## src/rtl/lane_tx_scheduler_pkg.sv

```systemverilog
// Shared symbol codes, FSM encoding and small lane helpers for the lane TX scheduler.
package lane_tx_scheduler_pkg;

  // K-code symbols understood by the serializer and the receiver
  localparam logic [7:0] SYM_COM  = 8'hBC;
  localparam logic [7:0] SYM_IDLE = 8'h7C;

  // Scheduler phases: COM training burst, then arbitration forever
  typedef enum logic [0:0] {
    ST_INIT = 1'b0,
    ST_RUN  = 1'b1
  } sched_state_t;

  // Next lane in round-robin order (wraps 3 -> 0)
  function automatic logic [1:0] lane_inc(input logic [1:0] lane);
    return lane + 2'd1;
  endfunction

  // One-hot ready vector for a lane index
  function automatic logic [3:0] lane_onehot(input logic [1:0] lane);
    return 4'b0001 << lane;
  endfunction

endpackage

```

## src/rtl/lane_tx_scheduler_rr_pick4.sv

```systemverilog
// Rotating priority encoder: first requesting lane at or after ptr, wrapping mod 4.
module rr_pick4 (
  input  logic [3:0] req,
  input  logic [1:0] ptr,
  output logic       found,
  output logic [1:0] idx
);

  logic [7:0] req_dbl_s;
  logic [7:0] req_shift_s;
  logic [3:0] rot_s;
  logic [1:0] off_s;

  // Rotate requests so lane ptr sits at bit 0, then take the lowest set bit as an offset
  always_comb begin
    req_dbl_s   = {req, req};
    req_shift_s = req_dbl_s >> ptr;
    rot_s       = req_shift_s[3:0];
    found       = |req;
    casez (rot_s)
      4'b???1: off_s = 2'd0;
      4'b??10: off_s = 2'd1;
      4'b?100: off_s = 2'd2;
      4'b1000: off_s = 2'd3;
      default: off_s = 2'd0;
    endcase
    idx = ptr + off_s;
  end

endmodule

```

## src/rtl/lane_tx_scheduler.sv

```systemverilog
// Round-robin byte-lane scheduler feeding the serializer: COM training after reset,
// then one lane grant per strobe with bounded bursts, IDLE fill and an idle indicator.
module lane_tx_scheduler
  import lane_tx_scheduler_pkg::*;
#(
  parameter int unsigned INIT_COM = 4,
  parameter int unsigned BURST    = 2,
  parameter int unsigned IDLE_MIN = 4
) (
  input  logic       clk_4f,
  input  logic       reset,
  input  logic [7:0] data_0,
  input  logic [7:0] data_1,
  input  logic [7:0] data_2,
  input  logic [7:0] data_3,
  input  logic       valid_0,
  input  logic       valid_1,
  input  logic       valid_2,
  input  logic       valid_3,
  output logic       ready_0,
  output logic       ready_1,
  output logic       ready_2,
  output logic       ready_3,
  input  logic       ser_ready,
  output logic [7:0] sym_data,
  output logic       sym_k,
  output logic       sym_valid,
  output logic [1:0] sym_lane,
  output logic       idle_out
);

  localparam int unsigned COM_W   = $clog2(INIT_COM + 1);
  localparam int unsigned BURST_W = $clog2(BURST + 1);
  localparam int unsigned IDLE_W  = $clog2(IDLE_MIN + 1);

  localparam logic [COM_W-1:0]   COM_LAST  = COM_W'(INIT_COM - 1);
  localparam logic [COM_W-1:0]   COM_ONE   = COM_W'(1);
  localparam logic [BURST_W-1:0] BURST_MAX = BURST_W'(BURST);
  localparam logic [BURST_W-1:0] BURST_ONE = BURST_W'(1);
  localparam logic [IDLE_W-1:0]  IDLE_SAT  = IDLE_W'(IDLE_MIN);
  localparam logic [IDLE_W-1:0]  IDLE_ONE  = IDLE_W'(1);

  sched_state_t       state_r;
  logic [COM_W-1:0]   com_cnt_r;
  logic [1:0]         rr_ptr_r;
  logic [BURST_W-1:0] burst_cnt_r;
  logic [IDLE_W-1:0]  idle_cnt_r;
  logic [7:0]         sym_data_r;
  logic               sym_k_r;
  logic               sym_valid_r;
  logic [1:0]         sym_lane_r;
  logic               idle_out_r;

  logic [3:0]         req_s;
  logic               found_s;
  logic [1:0]         win_s;
  logic [3:0]         grant_s;
  logic [7:0]         win_data_s;
  logic [BURST_W-1:0] burst_next_s;
  logic [IDLE_W-1:0]  idle_next_s;

  assign req_s = {valid_3, valid_2, valid_1, valid_0};

  rr_pick4 u_pick (
    .req   (req_s),
    .ptr   (rr_ptr_r),
    .found (found_s),
    .idx   (win_s)
  );

  // Select the winning lane's byte and accept it only on a live RUN strobe
  always_comb begin
    grant_s = 4'b0000;
    case (win_s)
      2'd0:    win_data_s = data_0;
      2'd1:    win_data_s = data_1;
      2'd2:    win_data_s = data_2;
      2'd3:    win_data_s = data_3;
      default: win_data_s = data_0;
    endcase
    if (!reset && ser_ready && (state_r == ST_RUN) && found_s) begin
      grant_s = lane_onehot(win_s);
    end else begin
      grant_s = 4'b0000;
    end
  end

  // Burst length after this grant (a streak continues only if the pointer lane wins again)
  // and the saturating IDLE run length after an empty slot
  always_comb begin
    burst_next_s = BURST_ONE;
    idle_next_s  = idle_cnt_r;
    if (win_s == rr_ptr_r) begin
      burst_next_s = burst_cnt_r + BURST_ONE;
    end else begin
      burst_next_s = BURST_ONE;
    end
    if (idle_cnt_r >= IDLE_SAT) begin
      idle_next_s = IDLE_SAT;
    end else begin
      idle_next_s = idle_cnt_r + IDLE_ONE;
    end
  end

  assign ready_0 = grant_s[0];
  assign ready_1 = grant_s[1];
  assign ready_2 = grant_s[2];
  assign ready_3 = grant_s[3];

  // Scheduler FSM, counters and registered symbol outputs; one symbol per strobe
  always_ff @(posedge clk_4f) begin
    if (reset) begin
      state_r     <= ST_INIT;
      com_cnt_r   <= '0;
      rr_ptr_r    <= 2'd0;
      burst_cnt_r <= '0;
      idle_cnt_r  <= '0;
      sym_data_r  <= 8'h00;
      sym_k_r     <= 1'b0;
      sym_valid_r <= 1'b0;
      sym_lane_r  <= 2'd0;
      idle_out_r  <= 1'b0;
    end else if (ser_ready) begin
      sym_valid_r <= 1'b1;
      case (state_r)
        ST_INIT: begin
          sym_data_r <= SYM_COM;
          sym_k_r    <= 1'b1;
          sym_lane_r <= 2'd0;
          com_cnt_r  <= com_cnt_r + COM_ONE;
          if (com_cnt_r == COM_LAST) begin
            state_r <= ST_RUN;
          end else begin
            state_r <= ST_INIT;
          end
        end
        ST_RUN: begin
          if (found_s) begin
            sym_data_r <= win_data_s;
            sym_k_r    <= 1'b0;
            sym_lane_r <= win_s;
            idle_cnt_r <= '0;
            idle_out_r <= 1'b0;
            if (burst_next_s == BURST_MAX) begin
              rr_ptr_r    <= lane_inc(win_s);
              burst_cnt_r <= '0;
            end else begin
              rr_ptr_r    <= win_s;
              burst_cnt_r <= burst_next_s;
            end
          end else begin
            sym_data_r  <= SYM_IDLE;
            sym_k_r     <= 1'b1;
            sym_lane_r  <= 2'd0;
            burst_cnt_r <= '0;
            idle_cnt_r  <= idle_next_s;
            idle_out_r  <= (idle_next_s >= IDLE_SAT);
          end
        end
        default: begin
          state_r <= ST_INIT;
        end
      endcase
    end else begin
      sym_valid_r <= 1'b0;
    end
  end

  assign sym_data  = sym_data_r;
  assign sym_k     = sym_k_r;
  assign sym_valid = sym_valid_r;
  assign sym_lane  = sym_lane_r;
  assign idle_out  = idle_out_r;

endmodule

```

## config.mk

```make
export PLATFORM = asap7
export DESIGN_NAME = lane_tx_scheduler
export DESIGN_NICKNAME = d
export VERILOG_FILES = /design/src/rtl/lane_tx_scheduler_pkg.sv /design/src/rtl/lane_tx_scheduler_rr_pick4.sv /design/src/rtl/lane_tx_scheduler.sv
export SDC_FILE = /design/constraint.sdc
export NUM_CORES = 1
export LEC_CHECK = 0
export ABC_AREA = 1
export BUFFER_PORTS_ARGS = -buffer_cell BUFx2_ASAP7_75t_R
export CORE_MARGIN = 3
export CORE_UTILIZATION = 45
export CORNER = BC
export CTS_CLUSTER_SIZE = 25
export DETAILED_ROUTE_END_ITERATION = 10
export GPL_TIMING_DRIVEN = 0
export MAX_ROUTING_LAYER = M5
export PLACE_DENSITY = 0.73
export SLEW_MARGIN = 5
export SYNTH_ARGS = -nofsm -noshare
export SYNTH_HDL_FRONTEND = slang
export SYNTH_SLANG_ARGS = --single-unit
```

## constraint.sdc

```tcl
# times in ps, capacitances in fF
create_clock -name clk_4f -period 250 [get_ports clk_4f]
set_input_delay 25 -clock clk_4f [delete_from_list [all_inputs] [get_ports clk_4f]]
set_output_delay 25 -clock clk_4f [all_outputs]
set_load 1 [all_outputs]
```

# Word level (Yosys, flattened, before mapping)
# Index checks and enable logic that the tools add are counted.
# totals
reg_bits,24
inputBits,39
# op_classes
addsub,5
order_cmp,2
eq_ne,9
shifts,2
n_mux,19
bitwise,1
reduce_logical,9
# ops
cell,count
8-bit one-hot mux with 4 select lines,1
8-bit one-hot mux with 2 select lines,1
2-bit 2-to-1 mux,5
"2-bit == test, second input constant",4
8-bit 2-to-1 mux,1
8-bit by 2-bit >> shifter with 4-bit output,1
"3-bit by 1-bit adder with 3-bit output, second input constant",2
"3-bit greater-or-equal comparator, second input constant",2
3-bit 2-to-1 mux,2
2-bit one-hot mux with 3 select lines,1
1-bit 2-to-1 mux,5
"2-bit by 1-bit adder with 2-bit output, second input constant",2
"4-bit == test, second input constant",1
4-bit 2-to-1 mux,1
2-bit one-hot mux with 2 select lines,1
2-bit AND reduction,2
4-bit OR reduction,1
"1-bit by 2-bit << shifter with 4-bit output, first input constant",1
"3-bit by 2-bit == test with 1-bit output, second input constant",1
"3-bit == test, second input constant",1
1-bit logical AND,3
3-bit AND reduction,1
2-bit adder,1
"2-bit by 1-bit == test with 1-bit output, second input constant",1
other kinds (5),5

# Logic depth before layout (Yosys ltp)
# Gate-level depths: netlist (run 1).
# logic_depth
ltp_word,9
mapped_depth,14
mapped_depth_nobuf,12

# Hierarchy
# Synthesis (run 1) repeated with hierarchy kept, for this count alone.
# hier_totals
hier_cells,233
hier_area_um2,27.192
# by_module_without_submodules
module,n_inst,cells_each,area_per_inst_um2
lane_tx_scheduler,1,169,20.441
rr_pick4,1,64,6.751

# Worst setup path after synthesis (run 1)
# Ideal clock, no wire load.
# synth_path
kind,register to register
start,register rr_ptr_r[0]
end,register sym_data_r[2] (netlist: sym_data[2])
arrival_ps,233.4
t_required_ps,234.6
slack_ps,1.2
stages_incl_launch_ff,14
path_buffers,1
cell_sequence,DFFHQNx1 > BUFx12f > NAND2x2 > INVx3 > OAI21x1 > NAND2x1 > OAI21x1 > NAND3x2 > NAND2x2 > INVx5 > AOI21x1 > AND2x2 > NOR2x1 > AOI21x1
# synth_between
elab_chain_cells,8
elab_cells_between_ends,13
classes_between,add/sub: 1; eq/ne: 6; shift: 1; mux: 4; reduce/logical: 1
# synth_lines
item,line,rtl
start: declaration,lane_tx_scheduler.sv:45,logic [1:0] rr_ptr_r;
start signal: assignment,lane_tx_scheduler.sv:145,rr_ptr_r <= lane_inc(win_s);
start signal: assignment,lane_tx_scheduler.sv:148,rr_ptr_r <= win_s;
8-bit by 2-bit >> shifter with 4-bit output,lane_tx_scheduler_rr_pick4.sv:17,req_shift_s = req_dbl_s >> ptr;
"4-bit == test, or another cell as far along",lane_tx_scheduler_rr_pick4.sv:20,casez (rot_s)
2-bit one-hot mux with 3 select lines,lane_tx_scheduler_rr_pick4.sv:20,
2-bit adder *,lane_tx_scheduler_rr_pick4.sv:27,idx = ptr + off_s;
"2-bit == test, or another cell as far along",lane_tx_scheduler.sv:74,case (win_s)
8-bit one-hot mux with 4 select lines *,lane_tx_scheduler.sv:74,
8-bit 2-to-1 mux *,lane_tx_scheduler.sv:138,if (found_s) begin
8-bit one-hot mux with 2 select lines *,lane_tx_scheduler.sv:125,case (state_r)
end signal: assignment,lane_tx_scheduler.sv:139,sym_data_r <= win_data_s;
end: declaration,lane_tx_scheduler.sv:48,logic [7:0] sym_data_r;
# Every way passes the cells marked *; elsewhere a longest branch is shown, timed or not.
# A chain may end at the register's enable or synchronous reset.

# Worst setup path after layout (run 1)
# layout_path
start,register rr_ptr_r[0]
end,output port ready_0
# layout_between
elab_chain_cells,6
elab_cells_between_ends,8
classes_between,add/sub: 1; eq/ne: 3; shift: 2; mux: 2
# layout_lines
item,line,rtl
8-bit by 2-bit >> shifter with 4-bit output,lane_tx_scheduler_rr_pick4.sv:17,
"4-bit == test, or another cell as far along",lane_tx_scheduler_rr_pick4.sv:20,
2-bit one-hot mux with 3 select lines,lane_tx_scheduler_rr_pick4.sv:20,
2-bit adder *,lane_tx_scheduler_rr_pick4.sv:27,
1-bit by 2-bit << shifter with 4-bit output *,lane_tx_scheduler_pkg.sv:21,return 4'b0001 << lane;
4-bit 2-to-1 mux *,lane_tx_scheduler.sv:81,if (!reset && ser_ready && (state_r == ST_RUN) && found_s) begin
end: declaration,lane_tx_scheduler.sv:20,"output logic ready_0,"
# Marks and branches as above.

==> flow_summary.json, run 1 <==
{
  "cp-end-kind": "output port",
  "async_flop_share_pct": 0,
  "cts_sinks": 23,
  "synth_cells": 253,
  "synth_compound_area_share_pct": 26.5,
  "cts_buffer_depth": 2,
  "max_clock_freq_mhz": 3430,
  "cts_tree": "built",
  "rsz0062_at_grt": "yes",
  "peakVddDrop_v": 0.00223,
  "synth-main-ff-cell": "DFFHQNx1",
  "cts_root_buf": "BUFx2",
  "yosysMostFrequentCell": "INVx1",
  "start_util_pct": 47.6,
  "synth_comb_area_leader": "simple AND/OR/NAND/NOR gates",
  "synth_nets": 292,
  "wl_m3_um": 295,
  "crit_required_ps": 225,
  "switching_power_uw": 107,
  "post_drt_wl_per_cell_um": 1.80,
  "synth_seq_cells": 23,
  "min_period_over_period_pct": 117,
  "min_path_type": "input pin to flip-flop",
  "drv_slew": 0,
  "dieArea_um2": 195,
  "syn-cell-area_um2": 28.6,
  "finalClockSkew_ps": 2.69,
  "place.gp.congestion": 0.575,
  "swShare_pct": 31.3,
  "cts_buffers": 3,
  "fillers": 345,
  "final_nets": 376,
  "grt.total_usage_pct": 5.70,
  "combPwrFrac_pct": 31.5,
  "worst_pin_slew_ps": 48.3,
  "failed_checks": "negative setup slack",
  "m4_length_um": 102,
  "wl_m2_um": 245,
  "drc": 0,
  "wirelength_um": 704,
  "yosys.area_share.simple_pct": 38.8,
  "ioPinCount": 56,
  "vias": 2290,
  "yosysTopAreaCellShare_pct": 23.5,
  "grt_pass1_vias": 2215,
  "dp_cells": 364,
  "p_seq_share_pct": 42.3,
  "finalPower_uw": 341,
  "io_buffers": 55,
  "status": "finished with violations",
  "die_w_um": 14.0,
  "arrival_ps": 267,
  "final_cells": 392,
  "synth_xor_area_share_pct": 1.12,
  "syn_area_per_cell_um2": 0.113,
  "synth_area_leaders": "DFFHQNx1, NAND2x1, AOI21x1, NOR2x1, OAI21x1",
  "final_antenna_net_count": 0,
  "dp_hpwl_um": 569,
  "viasPerCell": 5.84,
  "area_growth_syn_to_layout_pct": 29.4,
  "grt_overflow_total": 0,
  "start_kind": "flip-flop",
  "final.min_clock_period_ps": 292,
  "synth_commonest_cells": "INVx1, NAND2x1, NOR2x1, AOI21x1, DFFHQNx1",
  "antenna_cells": 0,
  "synth.distinct_cells": 27,
  "synth_top_area_cell": "DFFHQNx1",
  "setup_viol": 13,
  "setup_ws_ps": -41.9,
  "core_um2": 60.0,
  "crit_type": "flip-flop to output port",
  "slew_headroom_pct": 84.9,
  "htreeDepth": 1,
  "drive_gt1_share_pct": 38.7,
  "worstSkewPairLatency_ps": 37,
  "leakagePower_uw": 0.0240,
  "clk_pin_slew_worst_paths_ps": 30,
  "seq_area_frac_synth_pct": 23.5,
  "path_max_fanout": 5,
  "drt_iter0_drc": 35,
  "drv_cap": 0,
  "dr.pass1.iters": 4,
  "hold_viol": 0,
  "yosys_warnings": 1,
  "p_clk_share_pct": 26.2,
  "grt_max_degree": 14,
  "row_count": 28,
  "grt_pass1_wl_mm": 1.10,
  "powerDensity_mw_per_mm2": 9220,
  "intPower_uw": 234,
  "die_y_um": 14.0,
  "synthAdderAreaFrac_pct": 0
}
## logic make-up after synthesis
kind of cell	Yosys count
flops	23
simple gates	109
compound gates	68
buf+inv	51
xor+xnor	2
## final cells by class
type                       count  area [µm²]  share of cell area, %
timing repair buffer          79        6.23                   16.8
multi-input combinational    179        19.0                   51.5
clock buffer                   4       0.452                   1.22
sequential                    23        6.72                   18.2
buffer                         5       0.700                   1.89
tap                           56        1.63                   4.42
inverter                      46        2.19                   5.92
## worst paths after layout
| kind | start | end | slack (ps) | depth (start not counted) |
|---|---|---|---|---|
| worst min register to register | sym_lane[1]$_SDFFE_PP0P_ | sym_lane[1]$_SDFFE_PP0P_ | 44 | 2 |
| worst max register to register | rr_ptr_r[0]$_SDFFE_PP0P_ | sym_data[3]$_SDFFE_PP0P_ | -19 | 15 |
| worst min-delay path | data_0[1] | sym_data[1]$_SDFFE_PP0P_ | 0.6 | 3 |
| worst max-delay path | rr_ptr_r[0]$_SDFFE_PP0P_ | ready_0 | -42 | 12 |
## sequential cells by signal, indices dropped and copies added (netlist names)
name	flops
sym_lane	2
com_cnt_r	3
state_r	1
sym_k	1
burst_cnt_r	2
sym_valid	1
rr_ptr_r	2
idle_cnt_r	3
sym_data	8
## per-stage QoR
step           hold slack [ps]  setup slack, ps  utilization [%]  area, µm²  TNS (ps)
2_1_floorplan             28.9             1.23                -       28.6         0
6_report                 0.618            -41.9             61.6       37.0      -285
3_5_place_dp              42.7            -19.5             57.0       34.2      -166
5_1_grt                  0.126            -53.1             61.6       37.0      -413
4_1_cts                 0.0266            -41.5             60.0       36.0      -221
3_3_place_gp              42.3            -19.3             57.0       34.2      -160
## power groups by stage
stage,logic [µW],clock network [µW],registers [µW]
4_1_cts,102,89.2,144
5_1_grt,113,93.5,145
2_1_floorplan,67.8,0,149
3_5_place_dp,93.7,0,150
6_report,107,89.2,144
3_3_place_gp,93.3,0,149
## what timing repair did
item / in CTS / in global routing
gates cloned: 1 / 0
setup endpoints to repair: 13 / 13
gates resized for setup: 7 / 1
pin swaps: 12 / 14
setup buffers: 12 / 8
hold buffers: 1 / 3
hold endpoints to repair: 1 / 3
## layout by cell type (no fill, tap or decap), types with 3 or more instances in the layout
cell,count
INVx1,40
AND3x1,10
BUFx2,62
DFFHQNx1,22
NOR2x1,27
NOR3x1,4
OA211x2,4
NAND2x2,8
NOR2x2,6
INVx2,3
NAND2x1,37
OA21x2,3
BUFx3,19
AOI21x1,25
AND2x2,11
NAND3x1,4
OAI21x1,19
AO21x1,13
BUFx6f,4
AO32x1,3
## layer usage
metal / GRT usage (%) / vias to the layer above / share of wire [%]
M3: 7.48 / 128 / 42
M7: - / - / 0
M2: 9.13 / 1155 / 35
M6: - / 0 / 0
M4: 2.41 / 35 / 14
M1: - / 972 / -
M5: 2.65 / 0 / 8.5
## critical path, cell delays in order, from the launching register on
cell and delay (ps):
DFFHQNx2 58, BUFx12f 20, NAND2x2 13, INVx2 8, OAI21x1 13, NAND2x2 11
AOI21x1 12, NAND2x1 11, NAND2x2 15, XNOR2x2 30, NAND2x2 10, NOR2x1 8
BUFx3 14
No activity file was read; power rests on OpenSTA's default activity.
==> run 2, diff against run 1 <==
--- a/config.mk
+++ b/config.mk
@@ -12,7 +12,6 @@
 export CORNER = BC
 export CTS_CLUSTER_SIZE = 25
 export DETAILED_ROUTE_END_ITERATION = 10
-export GPL_TIMING_DRIVEN = 0
 export MAX_ROUTING_LAYER = M5
 export PLACE_DENSITY = 0.73
 export SLEW_MARGIN = 5
==> flow_summary.json, run 2 (synthesis results as in run 1) <==
{
  "arrival_ps": 261,
  "post_drt_wl_per_cell_um": 1.76,
  "row_count": 28,
  "slowest_stage": "DFFHQNx1",
  "crit_required_ps": 225,
  "min_path_type": "input pin to flip-flop",
  "io_buffers": 55,
  "multiInputGateArea_um2": 19.4,
  "drt_iter0_drc": 22,
  "path_max_fanout": 5,
  "drv_cap": 0,
  "setup_viol": 14,
  "fin_area_um2": 38.8,
  "drive_gt1_share_pct": 42.7,
  "intPower_uw": 239,
  "cts_tree": "built",
  "grt_pass1_vias": 2314,
  "antenna_cells": 0,
  "grt_overflow_total": 0,
  "grt.total_usage_pct": 5.78,
  "rsz0062_at_grt": "yes",
  "max_clock_freq_mhz": 3500,
  "place.gp.congestion": 0.598,
  "dr.pass1.iters": 4,
  "final.min_clock_period_ps": 286,
  "p_clk_share_pct": 25.7,
  "drv_slew": 0,
  "die_w_um": 14.0,
  "final_cell_mix": "BUFx2, INVx1, BUFx3",
  "drc": 0,
  "htreeDepth": 1,
  "peakVddDrop_v": 0.00296,
  "core_um2": 60.0,
  "cts_root_buf": "BUFx2",
  "setup-tns-final_ps": -295,
  "wirelength_um": 714,
  "regArea_um2": 6.71,
  "viasPerCell": 5.85,
  "p_seq_share_pct": 41.5,
  "cp_cell_sequence": "BUFx6f -> BUFx6f -> NAND2x2 -> AOI21x1 -> NOR2x1 -> NAND2x1 -> OAI21x1 -> NAND2x2 -> XNOR2x2 -> NAND2x2 -> NOR2x1 -> BUFx3",
  "cts_sinks": 23,
  "fillers": 355,
  "worstSkewPairLatency_ps": 36,
  "combPwrFrac_pct": 32.8,
  "cp_top_family": "simple AND/OR/NAND/NOR gates",
  "area_growth_syn_to_layout_pct": 35.7,
  "cts_buffers": 3,
  "grt_pass1_wl_mm": 1.13,
  "hold_viol": 0,
  "slowest_delay_ps": 49,
  "crit_top_cell": "NAND2x2",
  "failed_checks": "negative setup slack",
  "powerDensity_mw_per_mm2": 8970,
  "grt_max_degree": 14,
  "slew_headroom_pct": 85.2,
  "cp-end-kind": "output port",
  "vias": 2371,
  "swShare_pct": 31.3,
  "largest_reg_flops": 8,
  "setup_ws_ps": -35.8,
  "path_buf_inv": 3,
  "dieArea_um2": 195,
  "worst_pin_slew_ps": 47.3,
  "finalClockSkew_ps": 2.84,
  "final_nets": 389,
  "switching_power_uw": 109,
  "dp_hpwl_um": 597,
  "layout_commonest_cell": "BUFx2",
  "cts_buffer_depth": 2,
  "die_y_um": 14.0,
  "crit_type": "flip-flop to output port",
  "placed_area_um2": 35.2,
  "ioPinCount": 56,
  "start_kind": "flip-flop",
  "clk_pin_slew_worst_paths_ps": 31,
  "final_antenna_net_count": 0,
  "min_period_over_period_pct": 114,
  "start_util_pct": 47.6,
  "status": "finished with violations",
  "leakagePower_uw": 0.0263
}
## run 2: what timing repair did
action / CTS / global route
endpoints found under the setup margin: 10 / 14
endpoints found under the hold margin: 0 / 2
gates cloned: 1 / 0
pin swaps: 11 / 32
setup buffers: 14 / 10
hold buffers: 0 / 2
resized for setup: 19 / 10
## run 2: per-stage QoR
stage / utilization (%) / hold slack, ps / instances / setup slack [ps] / power, µW
after CTS: 62.9 / 0.151 / 396 / -34.4 / 344
after floorplan: - / 28.9 / 253 / 1.23 / 217
after global routing: 64.6 / 0.0224 / 405 / -46.2 / 358
after detailed placement: 58.6 / 42.6 / 377 / -5.31 / 250
after global placement: 58.6 / 42.5 / 377 / -1.41 / 249
final: 64.6 / 0.681 / 405 / -35.8 / 348
## run 2: power by group through the flow
stage / logic [µW] / registers [µW] / clock network, µW
floorplan: 67.8 / 149 / 0
global placement: 99.9 / 149 / 0
detailed placement: 101 / 149 / 0
CTS: 110 / 144 / 90.0
global route: 120 / 145 / 93.8
finish: 114 / 144 / 89.3
## run 2: final timing paths
path,from,endpoint,slack (ps),cells after the start
worst max register to register,rr_ptr_r[0]$_SDFFE_PP0P_,sym_data[3]$_SDFFE_PP0P_,-28,16
worst min-delay path,data_2[2],sym_data[2]$_SDFFE_PP0P_,0.7,3
worst max-delay path,rr_ptr_r[0]$_SDFFE_PP0P_,ready_0,-36,12
worst min register to register,sym_lane[1]$_SDFFE_PP0P_,sym_lane[1]$_SDFFE_PP0P_,45,2
## run 2: final cells by class
class / instances / share of cell area (%)
Sequential cell: 23 / 17.3
Timing Repair Buffer: 97 / 21.4
Multi-Input combinational cell: 179 / 50.2
Tap cell: 56 / 4.21
Clock buffer: 4 / 1.17
Inverter: 46 / 5.72
## run 2: worst register-to-register path: cells and delay by family, from the launching register on
family	cells	stage delay, ps
flip-flops	1	48
AND/OR/NAND/NOR	6	79
AO/OA/AOI/OAI	4	59
buffers and inverters	6	84
## run 2: per-layer routing
metal | wire [µm] | up-vias | track usage, %
M6 | 0 | 0 | -
M1 | - | 998 | -
M3 | 317 | 127 | 8.31
M7 | 0 | - | -
M4 | 89 | 31 | 2.22
M5 | 53 | 0 | 2.14
M2 | 254 | 1215 | 9.09
==> run 3, diff against run 2 <==
--- a/config.mk
+++ b/config.mk
@@ -14,6 +14,7 @@
 export DETAILED_ROUTE_END_ITERATION = 10
 export MAX_ROUTING_LAYER = M5
 export PLACE_DENSITY = 0.73
+export SKIP_CTS_REPAIR_TIMING = 1
 export SLEW_MARGIN = 5
 export SYNTH_ARGS = -nofsm -noshare
 export SYNTH_HDL_FRONTEND = slang
==> flow_summary.json, run 3 (synthesis results as in run 1) <==
{
  "cts_root_buf": "BUFx2",
  "grt_pass1_vias": 2216,
  "arrival_ps": 262,
  "hold_viol": 0,
  "final_cells": 406,
  "io_buffers": 55,
  "final.min_clock_period_ps": 287,
  "max_clock_freq_mhz": 3490,
  "start_util_pct": 47.6,
  "slew_headroom_pct": 85.5,
  "area_growth_syn_to_layout_pct": 34.9,
  "grt_pass1_wl_mm": 1.09,
  "finalPower_uw": 351,
  "setup_viol": 14,
  "grt_max_degree": 14,
  "grt_overflow_total": 0,
  "layout_commonest_cell": "BUFx2",
  "crit_top_cell": "NAND2x2",
  "die_y_um": 14.0,
  "grt.total_usage_pct": 5.55,
  "min_period_over_period_pct": 115,
  "min_path_type": "input pin to flip-flop",
  "slowest_stage": "DFFHQNx1",
  "path_max_fanout": 6,
  "setup_ws_ps": -36.5,
  "start_kind": "flip-flop",
  "drv_cap": 0,
  "core_um2": 60.0,
  "post-place-ws_ps": -5.31,
  "drv_slew": 0,
  "dp_cells": 377,
  "cp-end-kind": "output port",
  "leakagePower_uw": 0.0257,
  "die_w_um": 14.0,
  "largest_reg_flops": 8,
  "dr.pass1.iters": 4,
  "worstSkewPairLatency_ps": 36,
  "antenna_cells": 0,
  "failed_checks": "negative setup slack",
  "slowest_delay_ps": 46,
  "clk_pin_slew_worst_paths_ps": 31,
  "cts_buffers": 3,
  "viasPerCell": 5.80,
  "wirelength_um": 707,
  "final_antenna_net_count": 0,
  "row_count": 28,
  "crit_required_ps": 225,
  "cp_top_family": "simple AND/OR/NAND/NOR gates",
  "place.gp.congestion": 0.598,
  "powerDensity_mw_per_mm2": 9100,
  "drt_iter0_drc": 24,
  "cts_sinks": 23,
  "cts_tree": "built",
  "cts_buffer_depth": 2,
  "drc": 0,
  "htreeDepth": 1,
  "dieArea_um2": 195,
  "drive_gt1_share_pct": 42.0,
  "status": "finished with violations",
  "post_drt_wl_per_cell_um": 1.74,
  "worst_pin_slew_ps": 46.6,
  "ioPinCount": 56,
  "path_buf_inv": 3,
  "peakVddDrop_v": 0.00238,
  "fin_util_pct": 64.2,
  "dp_hpwl_um": 597,
  "vias": 2354,
  "finalClockSkew_ps": 2.73,
  "crit_type": "flip-flop to output port",
  "rsz0062_at_grt": "yes",
  "final_nets": 390,
  "setup-tns-final_ps": -287,
  "final_cell_mix": "BUFx2, INVx1, BUFx3",
  "cp_cell_sequence": "BUFx6f -> INVx6 -> NAND2x2 -> AOI21x1 -> NOR2x1 -> NAND2x1 -> OAI21x1 -> NAND2x2 -> XNOR2x2 -> NAND2x2 -> NOR2x1 -> BUFx3"
}
-- run 3: cell count changes in the layout (fill, tap and decap cells not counted) --
cell / before / now
NOR2x1: 26 / 27
BUFx3: 34 / 36
NAND2x1: 31 / 33
NOR2x2: 7 / 6
BUFx2: 56 / 57
BUFx6f: 10 / 8
NAND2x2: 14 / 12
-- run 3: metrics by stage --
step                instance area [µm²]  hold slack, ps
finish                             38.5            1.18
floorplan                          28.6            28.9
detailed placement                 35.2            42.6
global placement                   35.2            42.5
CTS                                35.6           0.151
global route                       38.5           0.564
-- run 3: worst reg2reg max path: cells and delay by family, from the launching register on --
kind | cells | stage delay (ps)
compound gates | 4 | 58
buf+inv | 6 | 82
flops | 1 | 46
simple gates | 6 | 83
-- run 3: final timing paths --
path | startpoint | endpoint | slack [ps] | depth (start not counted)
max | rr_ptr_r[0]$_SDFFE_PP0P_ | ready_0 | -37 | 12
min reg2reg | sym_lane[1]$_SDFFE_PP0P_ | sym_lane[1]$_SDFFE_PP0P_ | 45 | 2
max reg2reg | rr_ptr_r[0]$_SDFFE_PP0P_ | sym_data[3]$_SDFFE_PP0P_ | -27 | 16
min | data_2[2] | sym_data[2]$_SDFFE_PP0P_ | 1 | 3
-- run 3: where the power goes --
part | internal (µW) | total, µW | switching (µW)
logic | 56.1 | 117 | 61.0
registers | 142 | 144 | 2.40
clock network | 43.7 | 89.2 | 45.5
total | 242 | 351 | 109
-- run 3: layout make-up --
class / count / area [µm²]
timing repair buffer: 98 / 8.25
multi-input combinational: 179 / 19.3
sequential: 23 / 6.71
fill: 361 / 21.5
tap: 56 / 1.63
clock buffer: 4 / 0.452
inverter: 46 / 2.22
-- run 3: metal layers --
metal | GRT usage (%) | vias to the layer above | routed length, µm
M7 | - | - | 0
M6 | - | 0 | 0
M5 | 2.14 | 0 | 53
M4 | 2.10 | 33 | 86
M3 | 7.73 | 130 | 308
M2 | 8.95 | 1191 | 258
M1 | - | 1000 | -
